### src/rtl/matriz_loader_if.sv
// Byte-wide synchronous memory read port between the matrix loader and its
// backing memory.
interface matriz_loader_if #(
  parameter int ADDR_W = 9
) ();
  logic              mem_rd;
  logic [ADDR_W-1:0] mem_addr;
  logic [7:0]        mem_rdata;

  modport master (output mem_rd, output mem_addr, input mem_rdata);
  modport slave  (input mem_rd, input mem_addr, output mem_rdata);
endinterface

### src/rtl/matriz_loader.sv
// Streams an NxN byte matrix from memory into the zero-padded 5x5 row-major
// vector used by the multiplier; one read request per cycle.
module matriz_loader #(
  parameter int ADDR_W = 9,
  parameter int RD_LAT = 1
) (
  input  logic                clk,
  input  logic                reset,
  input  logic                start,
  input  logic [ADDR_W-1:0]   base_addr,
  input  logic [2:0]          tamanho,
  matriz_loader_if.master     mem,
  output logic [199:0]        matriz,
  output logic                busy,
  output logic                done
);

  localparam logic [1:0] S_IDLE  = 2'd0;
  localparam logic [1:0] S_ISSUE = 2'd1;
  localparam logic [1:0] S_DRAIN = 2'd2;
  localparam logic [1:0] S_DONE  = 2'd3;

  logic [1:0]        state_q, state_d;
  logic [2:0]        n_q, n_d;
  logic [2:0]        row_q, row_d;
  logic [2:0]        col_q, col_d;
  logic [4:0]        idx_q, idx_d;
  logic [4:0]        row_base_q, row_base_d;
  logic [ADDR_W-1:0] addr_q, addr_d;
  logic [199:0]      matriz_q, matriz_d;
  logic [RD_LAT-1:0] vld_q, vld_d;
  logic [4:0]        dst_q [RD_LAT];
  logic [4:0]        dst_d [RD_LAT];

  logic       issue;
  logic       last_req;
  logic       col_wrap;
  logic [2:0] n_sel;
  logic [7:0] wr_bit;

  always_comb begin
    n_sel    = (tamanho == 3'd0 || tamanho > 3'd5) ? 3'd5 : tamanho;
    issue    = (state_q == S_ISSUE);
    col_wrap = (col_q == n_q - 3'd1);
    last_req = col_wrap && (row_q == n_q - 3'd1);
    wr_bit   = {dst_q[RD_LAT-1], 3'b000};

    state_d    = state_q;
    n_d        = n_q;
    row_d      = row_q;
    col_d      = col_q;
    idx_d      = idx_q;
    row_base_d = row_base_q;
    addr_d     = addr_q;
    matriz_d   = matriz_q;

    // Read pipeline: valid bit and destination slot travel with each request
    vld_d[0] = issue;
    dst_d[0] = idx_q;
    for (int i = 1; i < RD_LAT; i++) begin
      vld_d[i] = vld_q[i-1];
      dst_d[i] = dst_q[i-1];
    end

    if (vld_q[RD_LAT-1]) begin
      matriz_d[wr_bit +: 8] = mem.mem_rdata;
    end

    case (state_q)
      S_IDLE: begin
        if (start) begin
          state_d    = S_ISSUE;
          n_d        = n_sel;
          addr_d     = base_addr;
          row_d      = 3'd0;
          col_d      = 3'd0;
          idx_d      = 5'd0;
          row_base_d = 5'd0;
          matriz_d   = '0;
        end
      end
      S_ISSUE: begin
        // Row-major walk of memory is a plain increment; only the packed
        // destination index jumps by the fixed stride of 5 at row ends.
        addr_d = addr_q + 1'b1;
        if (col_wrap) begin
          col_d      = 3'd0;
          row_d      = row_q + 3'd1;
          row_base_d = row_base_q + 5'd5;
          idx_d      = row_base_q + 5'd5;
        end else begin
          col_d = col_q + 3'd1;
          idx_d = idx_q + 5'd1;
        end
        if (last_req) begin
          state_d = S_DRAIN;
        end
      end
      S_DRAIN: begin
        if (vld_d == '0) begin
          state_d = S_DONE;
        end
      end
      default: begin
        state_d = S_IDLE;
      end
    endcase
  end

  always_ff @(posedge clk) begin
    if (reset) begin
      state_q    <= S_IDLE;
      n_q        <= 3'd0;
      row_q      <= 3'd0;
      col_q      <= 3'd0;
      idx_q      <= 5'd0;
      row_base_q <= 5'd0;
      addr_q     <= '0;
      matriz_q   <= '0;
      vld_q      <= '0;
    end else begin
      state_q    <= state_d;
      n_q        <= n_d;
      row_q      <= row_d;
      col_q      <= col_d;
      idx_q      <= idx_d;
      row_base_q <= row_base_d;
      addr_q     <= addr_d;
      matriz_q   <= matriz_d;
      vld_q      <= vld_d;
    end
  end

  always_ff @(posedge clk) begin
    for (int i = 0; i < RD_LAT; i++) begin
      dst_q[i] <= dst_d[i];
    end
  end

  assign mem.mem_rd   = issue;
  assign mem.mem_addr = addr_q;
  assign matriz       = matriz_q;
  assign busy         = (state_q == S_ISSUE) || (state_q == S_DRAIN);
  assign done         = (state_q == S_DONE);

endmodule

### src/flat_wrapper.sv
// flat-port wrapper written by rule: the top's interface ports become plain ports
module matriz_loader_flat 
#(
  parameter int ADDR_W = 9,
  parameter int RD_LAT = 1
)
  (clk, reset, start, base_addr, tamanho, matriz, busy, done, mem_mem_rd, mem_mem_addr, mem_mem_rdata);
  matriz_loader_if #(.ADDR_W(ADDR_W)) mem_i ();
  input  logic clk;
  input  logic reset;
  input  logic start;
  input  logic [ADDR_W-1:0] base_addr;
  input  logic [2:0] tamanho;
  output logic [199:0] matriz;
  output logic busy;
  output logic done;
  output wire logic [$bits(mem_i.mem_rd)-1:0] mem_mem_rd;
  output wire logic [$bits(mem_i.mem_addr)-1:0] mem_mem_addr;
  input wire logic [$bits(mem_i.mem_rdata)-1:0] mem_mem_rdata;
  assign mem_mem_rd = mem_i.mem_rd;
  assign mem_mem_addr = mem_i.mem_addr;
  assign mem_i.mem_rdata = mem_mem_rdata;
  matriz_loader #(.ADDR_W(ADDR_W), .RD_LAT(RD_LAT)) u_core (.clk(clk), .reset(reset), .start(start), .base_addr(base_addr), .tamanho(tamanho), .mem(mem_i), .matriz(matriz), .busy(busy), .done(done));
endmodule
### config.mk
export PLATFORM = asap7
export DESIGN_NAME = matriz_loader_flat
export DESIGN_NICKNAME = d
export VERILOG_FILES = /design/src/rtl/matriz_loader_if.sv /design/src/rtl/matriz_loader.sv /design/src/flat_wrapper.sv
export SDC_FILE = /design/constraint.sdc
export NUM_CORES = 1
export LEC_CHECK = 0
export BUFFER_PORTS_ARGS = -buffer_cell BUFx2_ASAP7_75t_R
export CORE_AREA = 0.8 0.8 19.2 19.4
export CORNER = BC
export DETAILED_ROUTE_END_ITERATION = 8
export DIE_AREA = 0 0 20 20.2
export PLACE_DENSITY = 0.65
export SETUP_SLACK_MARGIN = 30.0
export SYNTH_ARGS = -nofsm -noshare
export SYNTH_HDL_FRONTEND = slang
export SYNTH_SLANG_ARGS = --single-unit
### constraint.sdc
# times in ps, capacitances in fF
create_clock -name clk -period 390 [get_ports clk]
set_clock_uncertainty 10 [all_clocks]
set_input_delay 39 -clock clk [delete_from_list [all_inputs] [get_ports clk]]
set_output_delay 39 -clock clk [all_outputs]
set_load 3 [all_outputs]
==> impl_metrics.env, run 1 <==
export IMPL_status="finished clean"
export IMPL_max_freq_mhz=3250
export IMPL_worstSetupEndpoint="mem_mem_rd"
export IMPL_gp_congestion=0.553
export IMPL_endpoint_kind="primary output"
export IMPL_core_um2=337
export IMPL_startpoint="u_core.state_q[0]"
export IMPL_grt_start_max_net_pins=109
export IMPL_synth_top_cells_by_area="DFFHQNx1 (46%), OA211x2 (15%), NAND2x1 (9.4%)"
export IMPL_numPortBuffers=234
export IMPL_syn_area_um2=149
export IMPL_dr_total_vias=11100
export IMPL_routed_wirelength_mm=3.53
export IMPL_finalSetupTns_ps=0
export IMPL_p_comb_share_pct=10.7
export IMPL_cts_tree="done"
export IMPL_fin_crit_ps=308
export IMPL_yosys_warnings=1
export IMPL_vias_per_cell=7.22
export IMPL_clock_power_share_pct=39.0
export IMPL_num_rows=68
export IMPL_cts_max_level=1
export IMPL_setup_viol=0
export IMPL_grt_overflow=0
export IMPL_areaGrowthSynthToFinish_pct=14.9
export IMPL_grt_pass1_vias=9774
export IMPL_synth_cells=1179
export IMPL_p_sw_share_pct=25.0
export IMPL_yosysTopAreaCell="DFFHQNx1"
export IMPL_final_layout_size_suffix_gt1_share_pct=40.7
export IMPL_initial_core_util_pct=44.3
export IMPL_clk_latency_ps=73
export IMPL_cts_root_buffer="BUFx4"
export IMPL_intPower_mw=1.43
export IMPL_cts_made_buffers=28
export IMPL_cp_required_ps=341
export IMPL_drt_pass1_iter_count=4
export IMPL_pwr_share_seq_pct=50.3
export IMPL_synth_most_common_cell="INVx1"
export IMPL_synth_area_per_cell_um2=0.127
export IMPL_slew_headroom_pct=39.3
export IMPL_async_flop_share_pct=0
export IMPL_fin_crit_sh_pct=78.9
export IMPL_ff2ff_setup_slack_ps=84
export IMPL_cts_path_max_buffers=3
export IMPL_grt_pass1_wl_mm=5.32
export IMPL_cap_violations=0
export IMPL_yosysSeqAreaShare_pct=46.0
export IMPL_ir_drop_v=0.00293
export IMPL_slew_viol_final=0
export IMPL_dieArea_um2=404
export IMPL_cp_data_arrival_time_ps=259
export IMPL_cts_reportedPaths_clkPinSlew_ps=13
export IMPL_reg2reg_from="u_core.state_q[0]"
export IMPL_worstSetupStartpointType="register"
export IMPL_worstPathMaxFanout=16
export IMPL_hold_viol_final=0
export IMPL_rsz0062_at_grt="false"
export IMPL_netlist_area_leader_share_pct=46.0
export IMPL_synth_distinct_cells=37
export IMPL_syn_num_nets=1202
export IMPL_place_hpwl_mm=2.30
export IMPL_postRouteAntennaNets=0
export IMPL_synth_commonest_cells="INVx1 (240), DFFHQNx1 (236), OA211x2 (198)"
export IMPL_final_nets=1405
export IMPL_hold_class="primary input to register"
export IMPL_boundaryPins=235
export IMPL_post_route_drc_count=0
export IMPL_worst_pin_slew_ps=194
export IMPL_cts_resized=0
export IMPL_regToRegEndpoint="u_core.matriz[96]"
export IMPL_numClockSinks=236
export IMPL_p_switching_mw=0.475
export IMPL_leakagePower_nw=112
export IMPL_track_usage_pct=10.2
export IMPL_num_antenna_cells=0
export IMPL_synth_seq_cells=236
export IMPL_drt_initial_drc_count=307
export IMPL_dieWidth_um=20
export IMPL_die_y_um=20.2
export IMPL_worstSetupPathType="register to primary output"
export IMPL_synth_ff_type="DFFHQNx1"
export IMPL_cellPowerDensity_nw_per_um2=11100
export IMPL_routedWlPerCell_um=2.29
export IMPL_post_route_util_pct=50.9
export IMPL_rr_worst_depth=4
-- power by group through the flow --
stage / clock, mW / sequential [mW] / combinational [mW]
after floorplan: 0 / 0.976 / 0.179
after global placement: 0 / 0.984 / 0.193
after detailed placement: 0 / 0.984 / 0.194
after CTS: 0.747 / 0.956 / 0.203
after global routing: 0.778 / 0.956 / 0.213
final: 0.741 / 0.956 / 0.203
-- through the flow --
step | setup WS, ps | std cells | hold slack, ps | area (µm²) | power, mW
after CTS | 76.2 | 1535 | 0.172 | 172 | 1.91
after global placement | 127 | 1455 | 28.1 | 163 | 1.18
after detailed placement | 123 | 1455 | 27.8 | 163 | 1.18
after floorplan | 175 | 1179 | 24.6 | 149 | 1.15
final | 82.5 | 1538 | 3.08 | 172 | 1.90
after global routing | 68.8 | 1538 | 0.422 | 172 | 1.95
-- per-layer routing --
metal / vias up / global-route usage [%] / routed length [µm]
M1: 4263 / - / -
M2: 5966 / 25.4 / 1440
M3: 707 / 19.3 / 1610
M4: 168 / 2.65 / 343
M5: 0 / 2.40 / 132
M6: 0 / 0 / 0
M7: - / 0 / 0
-- cell type report --
cell class	instances	area (µm²)
Multi-Input combinational cell	599	61.4
Tap cell	136	3.97
Sequential cell	236	68.8
Inverter	244	10.7
Fill cell	1782	165
Clock buffer	50	6.75
Timing Repair Buffer	273	20.0
-- cells by family after synthesis --
kind of cell	after synthesis	synth area share [%]
buffers and inverters	344	12.9
flip-flops	236	46.0
AND/OR/NAND/NOR	267	16.1
XOR/XNOR	8	0.868
AO/OA/AOI/OAI	324	24.1
-- critical path, stage by stage, from the launching register on --
cell and delay, ps:
DFFHQNx1 63, INVx1 18, NAND2x1 44, INVx1 33, BUFx2 27
-- state kept, by name, summed over array words and instances, names as in the netlist --
| signal | flops |
|---|---|
| u_core.state_q | 2 |
| u_core.row_base_q | 5 |
| u_core.n_q | 3 |
| u_core.col_q | 3 |
| u_core.dst_d | 5 |
| u_core.matriz | 200 |
| u_core.dst_q | 5 |
| u_core.vld_q | 1 |
| u_core.mem.mem_addr | 9 |
| u_core.row_q | 3 |
-- cells in the final DEF, fill, tap and decap left out, types with 2 or more instances in the layout --
master    instances
INVx2             3
OR3x1            23
OAI22x1           3
BUFx8            26
OA211x2         198
AND4x1            3
NAND2x1         160
BUFx12            2
OR2x2             7
DFFHQNx1        236
NOR2x2            2
AOI211x1          5
AO221x1           3
XNOR2x2           3
NOR2x1           15
AO32x1            2
OA21x2           15
AND2x2           11
OAI21x1           5
AOI21x1          14
INVx1           240
XOR2x2            4
AND3x1           22
BUFx4             3
OR5x1             7
BUFx2           285
BUFx3             5
OR4x1            15
AO21x1           75
-- worst min path at each step --
stage,start,endpoint,slack [ps],cells past startpoint
2_1_floorplan,u_core.dst_d[4],u_core.dst_q[0][4],25,1
3_3_place_gp,u_core.dst_d[2],u_core.dst_q[0][2],28,1
3_5_place_dp,u_core.dst_d[2],u_core.dst_q[0][2],28,1
4_1_cts,start,u_core.row_base_q[0],0.2,5
5_1_grt,mem_mem_rdata[2],u_core.matriz[114],0.4,2
6_report,mem_mem_rdata[2],u_core.matriz[162],3,2
-- repair_timing --
action | CTS | global route
hold buffers | 30 | 3
setup buffers | 0 | 0
endpoints found under the hold margin | 25 | 4
Power figures use the tool's default switching activity.
==> inputs of run 2 (changes only) <==
ABC_AREA = 1   (was default)
CORE_AREA = 0.8 0.8 19.8 20   (was 0.8 0.8 19.2 19.4)
DIE_AREA = 0 0 20.6 20.8   (was 0 0 20 20.2)
PLACE_DENSITY = 0.67   (was 0.65)
clock period = 250 ps   (was 390 ps; I/O delays follow)
==> impl_metrics.env, run 2 <==
export IMPL_final_layout_size_suffix_gt1_share_pct=44.9
export IMPL_worstSetupPathType="register to register"
export IMPL_worstSetupStartpointType="register"
export IMPL_yosysSeqAreaShare_pct=42.9
export IMPL_cts_path_max_buffers=3
export IMPL_synth_area_per_cell_um2=0.126
export IMPL_dr_total_vias=11900
export IMPL_syn_area_um2=160
export IMPL_clk_latency_ps=72
export IMPL_synth_distinct_cells=34
export IMPL_layout_common_cells="BUFx2 (322), INVx1 (256), DFFHQNx1 (229)"
export IMPL_leakagePower_nw=134
export IMPL_synth_cells=1270
export IMPL_cp_required_ps=304
export IMPL_hold_class="primary input to register"
export IMPL_cellPowerDensity_nw_per_um2=16100
export IMPL_cp_data_arrival_time_ps=277
export IMPL_grt_overflow=0
export IMPL_synth_top_cells_by_area="DFFHQNx1 (43%), AOI21x1 (7.6%), INVx1 (7.3%)"
export IMPL_num_antenna_cells=0
export IMPL_drt_pass1_iter_count=4
export IMPL_cts_tree="done"
export IMPL_yosysTopAreaCell="DFFHQNx1"
export IMPL_fin_crit_sh_pct=89.4
export IMPL_cts_made_buffers=27
export IMPL_grt_start_max_net_pins=45
export IMPL_synth_commonest_cells="INVx1 (267), DFFHQNx1 (236), NAND2x1 (116)"
export IMPL_max_freq_mhz=4470
export IMPL_ir_drop_v=0.00571
export IMPL_core_um2=363
export IMPL_gp_congestion=0.554
export IMPL_whs_ps=3.68
export IMPL_postRouteAntennaNets=0
export IMPL_worst_pin_slew_ps=131
export IMPL_layout_commonest_cell="BUFx2"
export IMPL_dieArea_um2=428
export IMPL_cts_root_buffer="BUFx4"
export IMPL_cts_max_level=1
export IMPL_worstPathMaxFanout=8
export IMPL_grt_pass1_wl_mm=5.76
export IMPL_dpl_worst_slack_ps=7.19
export IMPL_rsz0062_at_grt="true"
export IMPL_cts_reportedPaths_clkPinSlew_ps=12
export IMPL_synth_seq_cells=236
export IMPL_slew_viol_final=0
export IMPL_slew_headroom_pct=59.1
export IMPL_numPortBuffers=234
export IMPL_endpoint_kind="register"
export IMPL_largest_reg_flops=200
export IMPL_post_route_drc_count=0
export IMPL_drt_initial_drc_count=172
export IMPL_place_hpwl_mm=2.60
export IMPL_routed_wirelength_mm=3.80
export IMPL_reg2reg_from="u_core.dst_q[0][1]"
export IMPL_status="finished clean"
export IMPL_grt_pass1_vias=10900
export IMPL_fin_crit_ps=224
export IMPL_vias_per_cell=6.64
export IMPL_syn_num_nets=1293
export IMPL_startpoint="u_core.dst_q[0][1]"
export IMPL_async_flop_share_pct=0
export IMPL_final_nets=1648
export IMPL_ff2ff_setup_slack_ps=26
export IMPL_numClockSinks=236
export IMPL_num_rows=71
export IMPL_die_y_um=20.8
export IMPL_routedWlPerCell_um=2.13
export IMPL_boundaryPins=235
export IMPL_netlist_area_leader_share_pct=42.9
export IMPL_worstHoldStart="reset"
export IMPL_areaGrowthSynthToFinish_pct=24.5
export IMPL_finalSetupTns_ps=0
export IMPL_track_usage_pct=10.3
export IMPL_hold_viol_final=0
export IMPL_setup_viol=0
export IMPL_synth_ff_type="DFFHQNx1"
export IMPL_setup_ws_ps=26.4
export IMPL_yosys_warnings=1
export IMPL_synth_most_common_cell="INVx1"
export IMPL_initial_core_util_pct=44.2
export IMPL_cap_violations=0
export IMPL_dieWidth_um=20.6
[run 2: cell types whose count changed after synthesis, sizes merged, moves of 23 or more]
cell,previous run,this run
OR3,23,0
OA211,198,60
OAI21,5,60
NAND2,161,125
BUF,100,72
INV,244,270
AO21,75,21
AND2,11,41
OA21,15,105
NOR2,17,100
AOI21,14,105
[run 2: timing repair]
action	in CTS	in global routing
resized for setup	16	30
endpoints found under the setup margin	133	159
hold endpoints to repair	87	0
cloned	5	4
setup buffers	17	23
hold buffers	78	0
pin swaps	9	46
[run 2: layout make-up]
cell class	count	area, µm²
fill	1867	164
multi-input combinational	696	76.3
sequential	236	68.9
timing repair buffer	393	31.2
inverter	270	12.2
clock buffer	44	6.69
tap	142	4.14
clock inverter	2	0.146
timing repair inverter	1	0.0875
[run 2: logic make-up after synthesis]
group	after synthesis	synth area share, %
AOI/OAI and AO/OA	368	26.0
xor gates and xnor gates	19	1.90
buffers and inverters	342	11.0
DFF	236	42.9
and+or+nand+nor	305	18.2
[run 2: layer usage]
metal / up-vias / global-route usage (%) / routed length (µm)
M2: 6386 / 24.4 / 1510
M3: 622 / 21.3 / 1860
M4: 162 / 2.41 / 313
M7: - / 0 / 0
M1: 4684 / - / -
M6: 0 / 0 / 0
M5: 0 / 2.04 / 119
[run 2: path summary, 6_finish.rpt]
check,cells past startpoint,endpoint
setup reg to reg,9,u_core.matriz[87]
setup / recovery,9,u_core.matriz[87]
hold reg to reg,1,u_core.dst_q[0][4]
hold / removal,5,u_core.row_q[0]
[run 2: where the power goes]
group | switching (mW) | internal [mW] | leakage, nW
Clock | 0.509 | 0.670 | 5.76
Combinational | 0.333 | 0.208 | 89.1
Sequential | 0.0259 | 1.46 | 39.2
Total | 0.868 | 2.34 | 134
[run 2: stage by stage]
| step | power (mW) | cells | util, % | area (µm²) |
|---|---|---|---|---|
| after floorplan | 1.92 | 1270 | - | 162 |
| after global placement | 2.00 | 1611 | 49.7 | 181 |
| after detailed placement | 2.00 | 1611 | 49.7 | 181 |
| after CTS | 3.20 | 1757 | 53.9 | 196 |
| after global routing | 3.29 | 1784 | 55.0 | 200 |
| final | 3.21 | 1784 | 55.0 | 200 |
[run 2: worst max-delay path, cell delays in order, from the launching register on]
cell      delay (ps)
DFFHQNx2          47
NAND2x2           18
NOR2x2            16
OAI21x1           16
NOR2x2            20
NAND2x2           21
INVx6             14
NAND2x2           25
OAI21x1           14
NOR2x2             8
==> inputs of run 3 (changes only) <==
clock period = 195 ps   (was 250 ps; I/O delays follow)
==> impl_metrics.env, run 3 (same netlist as run 2, synthesis figures left out) <==
export IMPL_dr_total_vias=13200
export IMPL_slew_viol_final=0
export IMPL_vias_per_cell=6.49
export IMPL_dpl_worst_slack_ps=-29.3
export IMPL_drt_initial_drc_count=244
export IMPL_fin_crit_ps=221
export IMPL_placed_area_um2=190
export IMPL_cts_root_buffer="BUFx4"
export IMPL_cap_violations=0
export IMPL_cts_path_max_buffers=3
export IMPL_final_layout_size_suffix_gt1_share_pct=55.3
export IMPL_cts_made_buffers=28
export IMPL_power_total_mw=4.39
export IMPL_cts_reportedPaths_clkPinSlew_ps=12
export IMPL_clk_latency_ps=75
export IMPL_cts_max_level=1
export IMPL_cp_data_arrival_time_ps=277
export IMPL_grt_overflow=0
export IMPL_worstSetupPathType="register to register"
export IMPL_boundaryPins=235
export IMPL_failed_checks="setup timing"
export IMPL_final_nets=1906
export IMPL_die_y_um=20.8
export IMPL_worstSetupStartpointType="register"
export IMPL_cellPowerDensity_nw_per_um2=18900
export IMPL_status="complete, but fails checks"
export IMPL_postRouteAntennaNets=0
export IMPL_place_hpwl_mm=2.63
export IMPL_num_rows=71
export IMPL_numClockSinks=236
export IMPL_dieArea_um2=428
export IMPL_max_freq_mhz=4530
export IMPL_setup_ws_ps=-25.8
export IMPL_routedWlPerCell_um=2.05
export IMPL_initial_core_util_pct=44.2
export IMPL_largest_reg_flops=200
export IMPL_cp_required_ps=251
export IMPL_finalSetupTns_ps=-2591
export IMPL_rsz0062_at_grt="true"
export IMPL_endpoint_kind="register"
export IMPL_ir_drop_v=0.00647
export IMPL_grt_pass1_wl_mm=6.19
export IMPL_track_usage_pct=11.2
export IMPL_hold_viol_final=0
export IMPL_leakagePower_nw=178
export IMPL_hold_class="primary input to register"
export IMPL_drt_pass1_iter_count=4
export IMPL_setup_viol=178
export IMPL_grt_start_max_net_pins=33
export IMPL_grt_pass1_vias=11900
export IMPL_routed_wirelength_mm=4.18
export IMPL_worstPathMaxFanout=6
export IMPL_layout_commonest_cell="BUFx3"
export IMPL_areaGrowthSynthToFinish_pct=45.1
export IMPL_layout_common_cells="BUFx3 (379), DFFHQNx1 (232), INVx1 (220)"
export IMPL_whs_ps=3.28
export IMPL_post_route_drc_count=0
export IMPL_cts_tree="done"
export IMPL_core_um2=363
export IMPL_numPortBuffers=234
export IMPL_num_antenna_cells=0
export IMPL_dieWidth_um=20.6
export IMPL_slew_headroom_pct=60.3
export IMPL_gp_congestion=0.559
export IMPL_design_area_um2=233
export IMPL_worst_pin_slew_ps=127
export IMPL_fin_crit_sh_pct=113
-- run 3: changes by cell type in the layout (fill, tap and decap cells not counted), moves of 5 or more --
cell and delta:
BUFx3 +328, BUFx2 -150, BUFx6f +67, INVx1 -36
INVx2 +24, NAND2x2 +15, NAND2x1 -14, AND2x2 -12
AND2x4 +11, AND3x1 -5, INVx5 +5
-- run 3: area by class of cell --
| type | instances | area (µm²) |
|---|---|---|
| clock buffers | 44 | 6.55 |
| clock inverters | 1 | 0.321 |
| fillers | 1753 | 131 |
| inverters | 270 | 13.2 |
| multi-input cells | 702 | 79.5 |
| flip-flops and latches | 236 | 68.9 |
| well taps | 142 | 4.14 |
| repair buffers | 644 | 60.2 |
| repair inverters | 1 | 0.102 |
-- run 3: critical path: stages, from the launching register on --
cell	delay, ps
DFFHQNx2	46
NAND2x2	18
NOR2x2	15
OAI21x1	16
NOR2x2	16
BUFx6f	20
INVx8	9
NOR2x2	12
BUFx6f	18
AOI21x1	9
OA21x2	18
-- run 3: per-layer routing --
metal / wire [µm] / vias up / track usage, %
M2: 1570 / 7102 / 25.4
M7: 0 / - / 0
M4: 344 / 182 / 2.39
M6: 0 / 0 / 0
M1: - / 5201 / -
M3: 2110 / 753 / 23.7
M5: 151 / 0 / 2.58
-- run 3: worst paths after layout --
kind / start / end / slack (ps) / cells after the start
max: u_core.dst_q[0][1] / u_core.matriz[56] / -26 / 10
max reg2reg: u_core.dst_q[0][1] / u_core.matriz[56] / -26 / 10
min reg2reg: u_core.dst_d[3] / u_core.dst_q[0][3] / 24 / 1
min: base_addr[1] / u_core.mem.mem_addr[1] / 3 / 7
-- run 3: stage by stage --
step / std cells / utilization (%)
6_report: 2040 / 64.1
5_1_grt: 2040 / 64.1
4_1_cts: 1941 / 60.5
3_5_place_dp: 1692 / 52.2
3_3_place_gp: 1692 / 52.2
2_1_floorplan: 1270 / -
-- run 3: report_power, final --
group          leakage (nW)  internal (mW)  total [mW]  switching, mW
sequential             39.1           1.87        1.90         0.0237
combinational           134          0.479       0.997          0.517
clock                  5.60          0.839        1.50          0.658
-- run 3: repair_timing --
| action | CTS | global route |
|---|---|---|
| pin swaps | 113 | 96 |
| endpoints found under the hold margin | 164 | 0 |
| endpoints found under the setup margin | 439 | 440 |
| setup buffers | 96 | 96 |
| resized for setup | 205 | 173 |
| cloned | 19 | 3 |
| hold buffers | 89 | 0 |
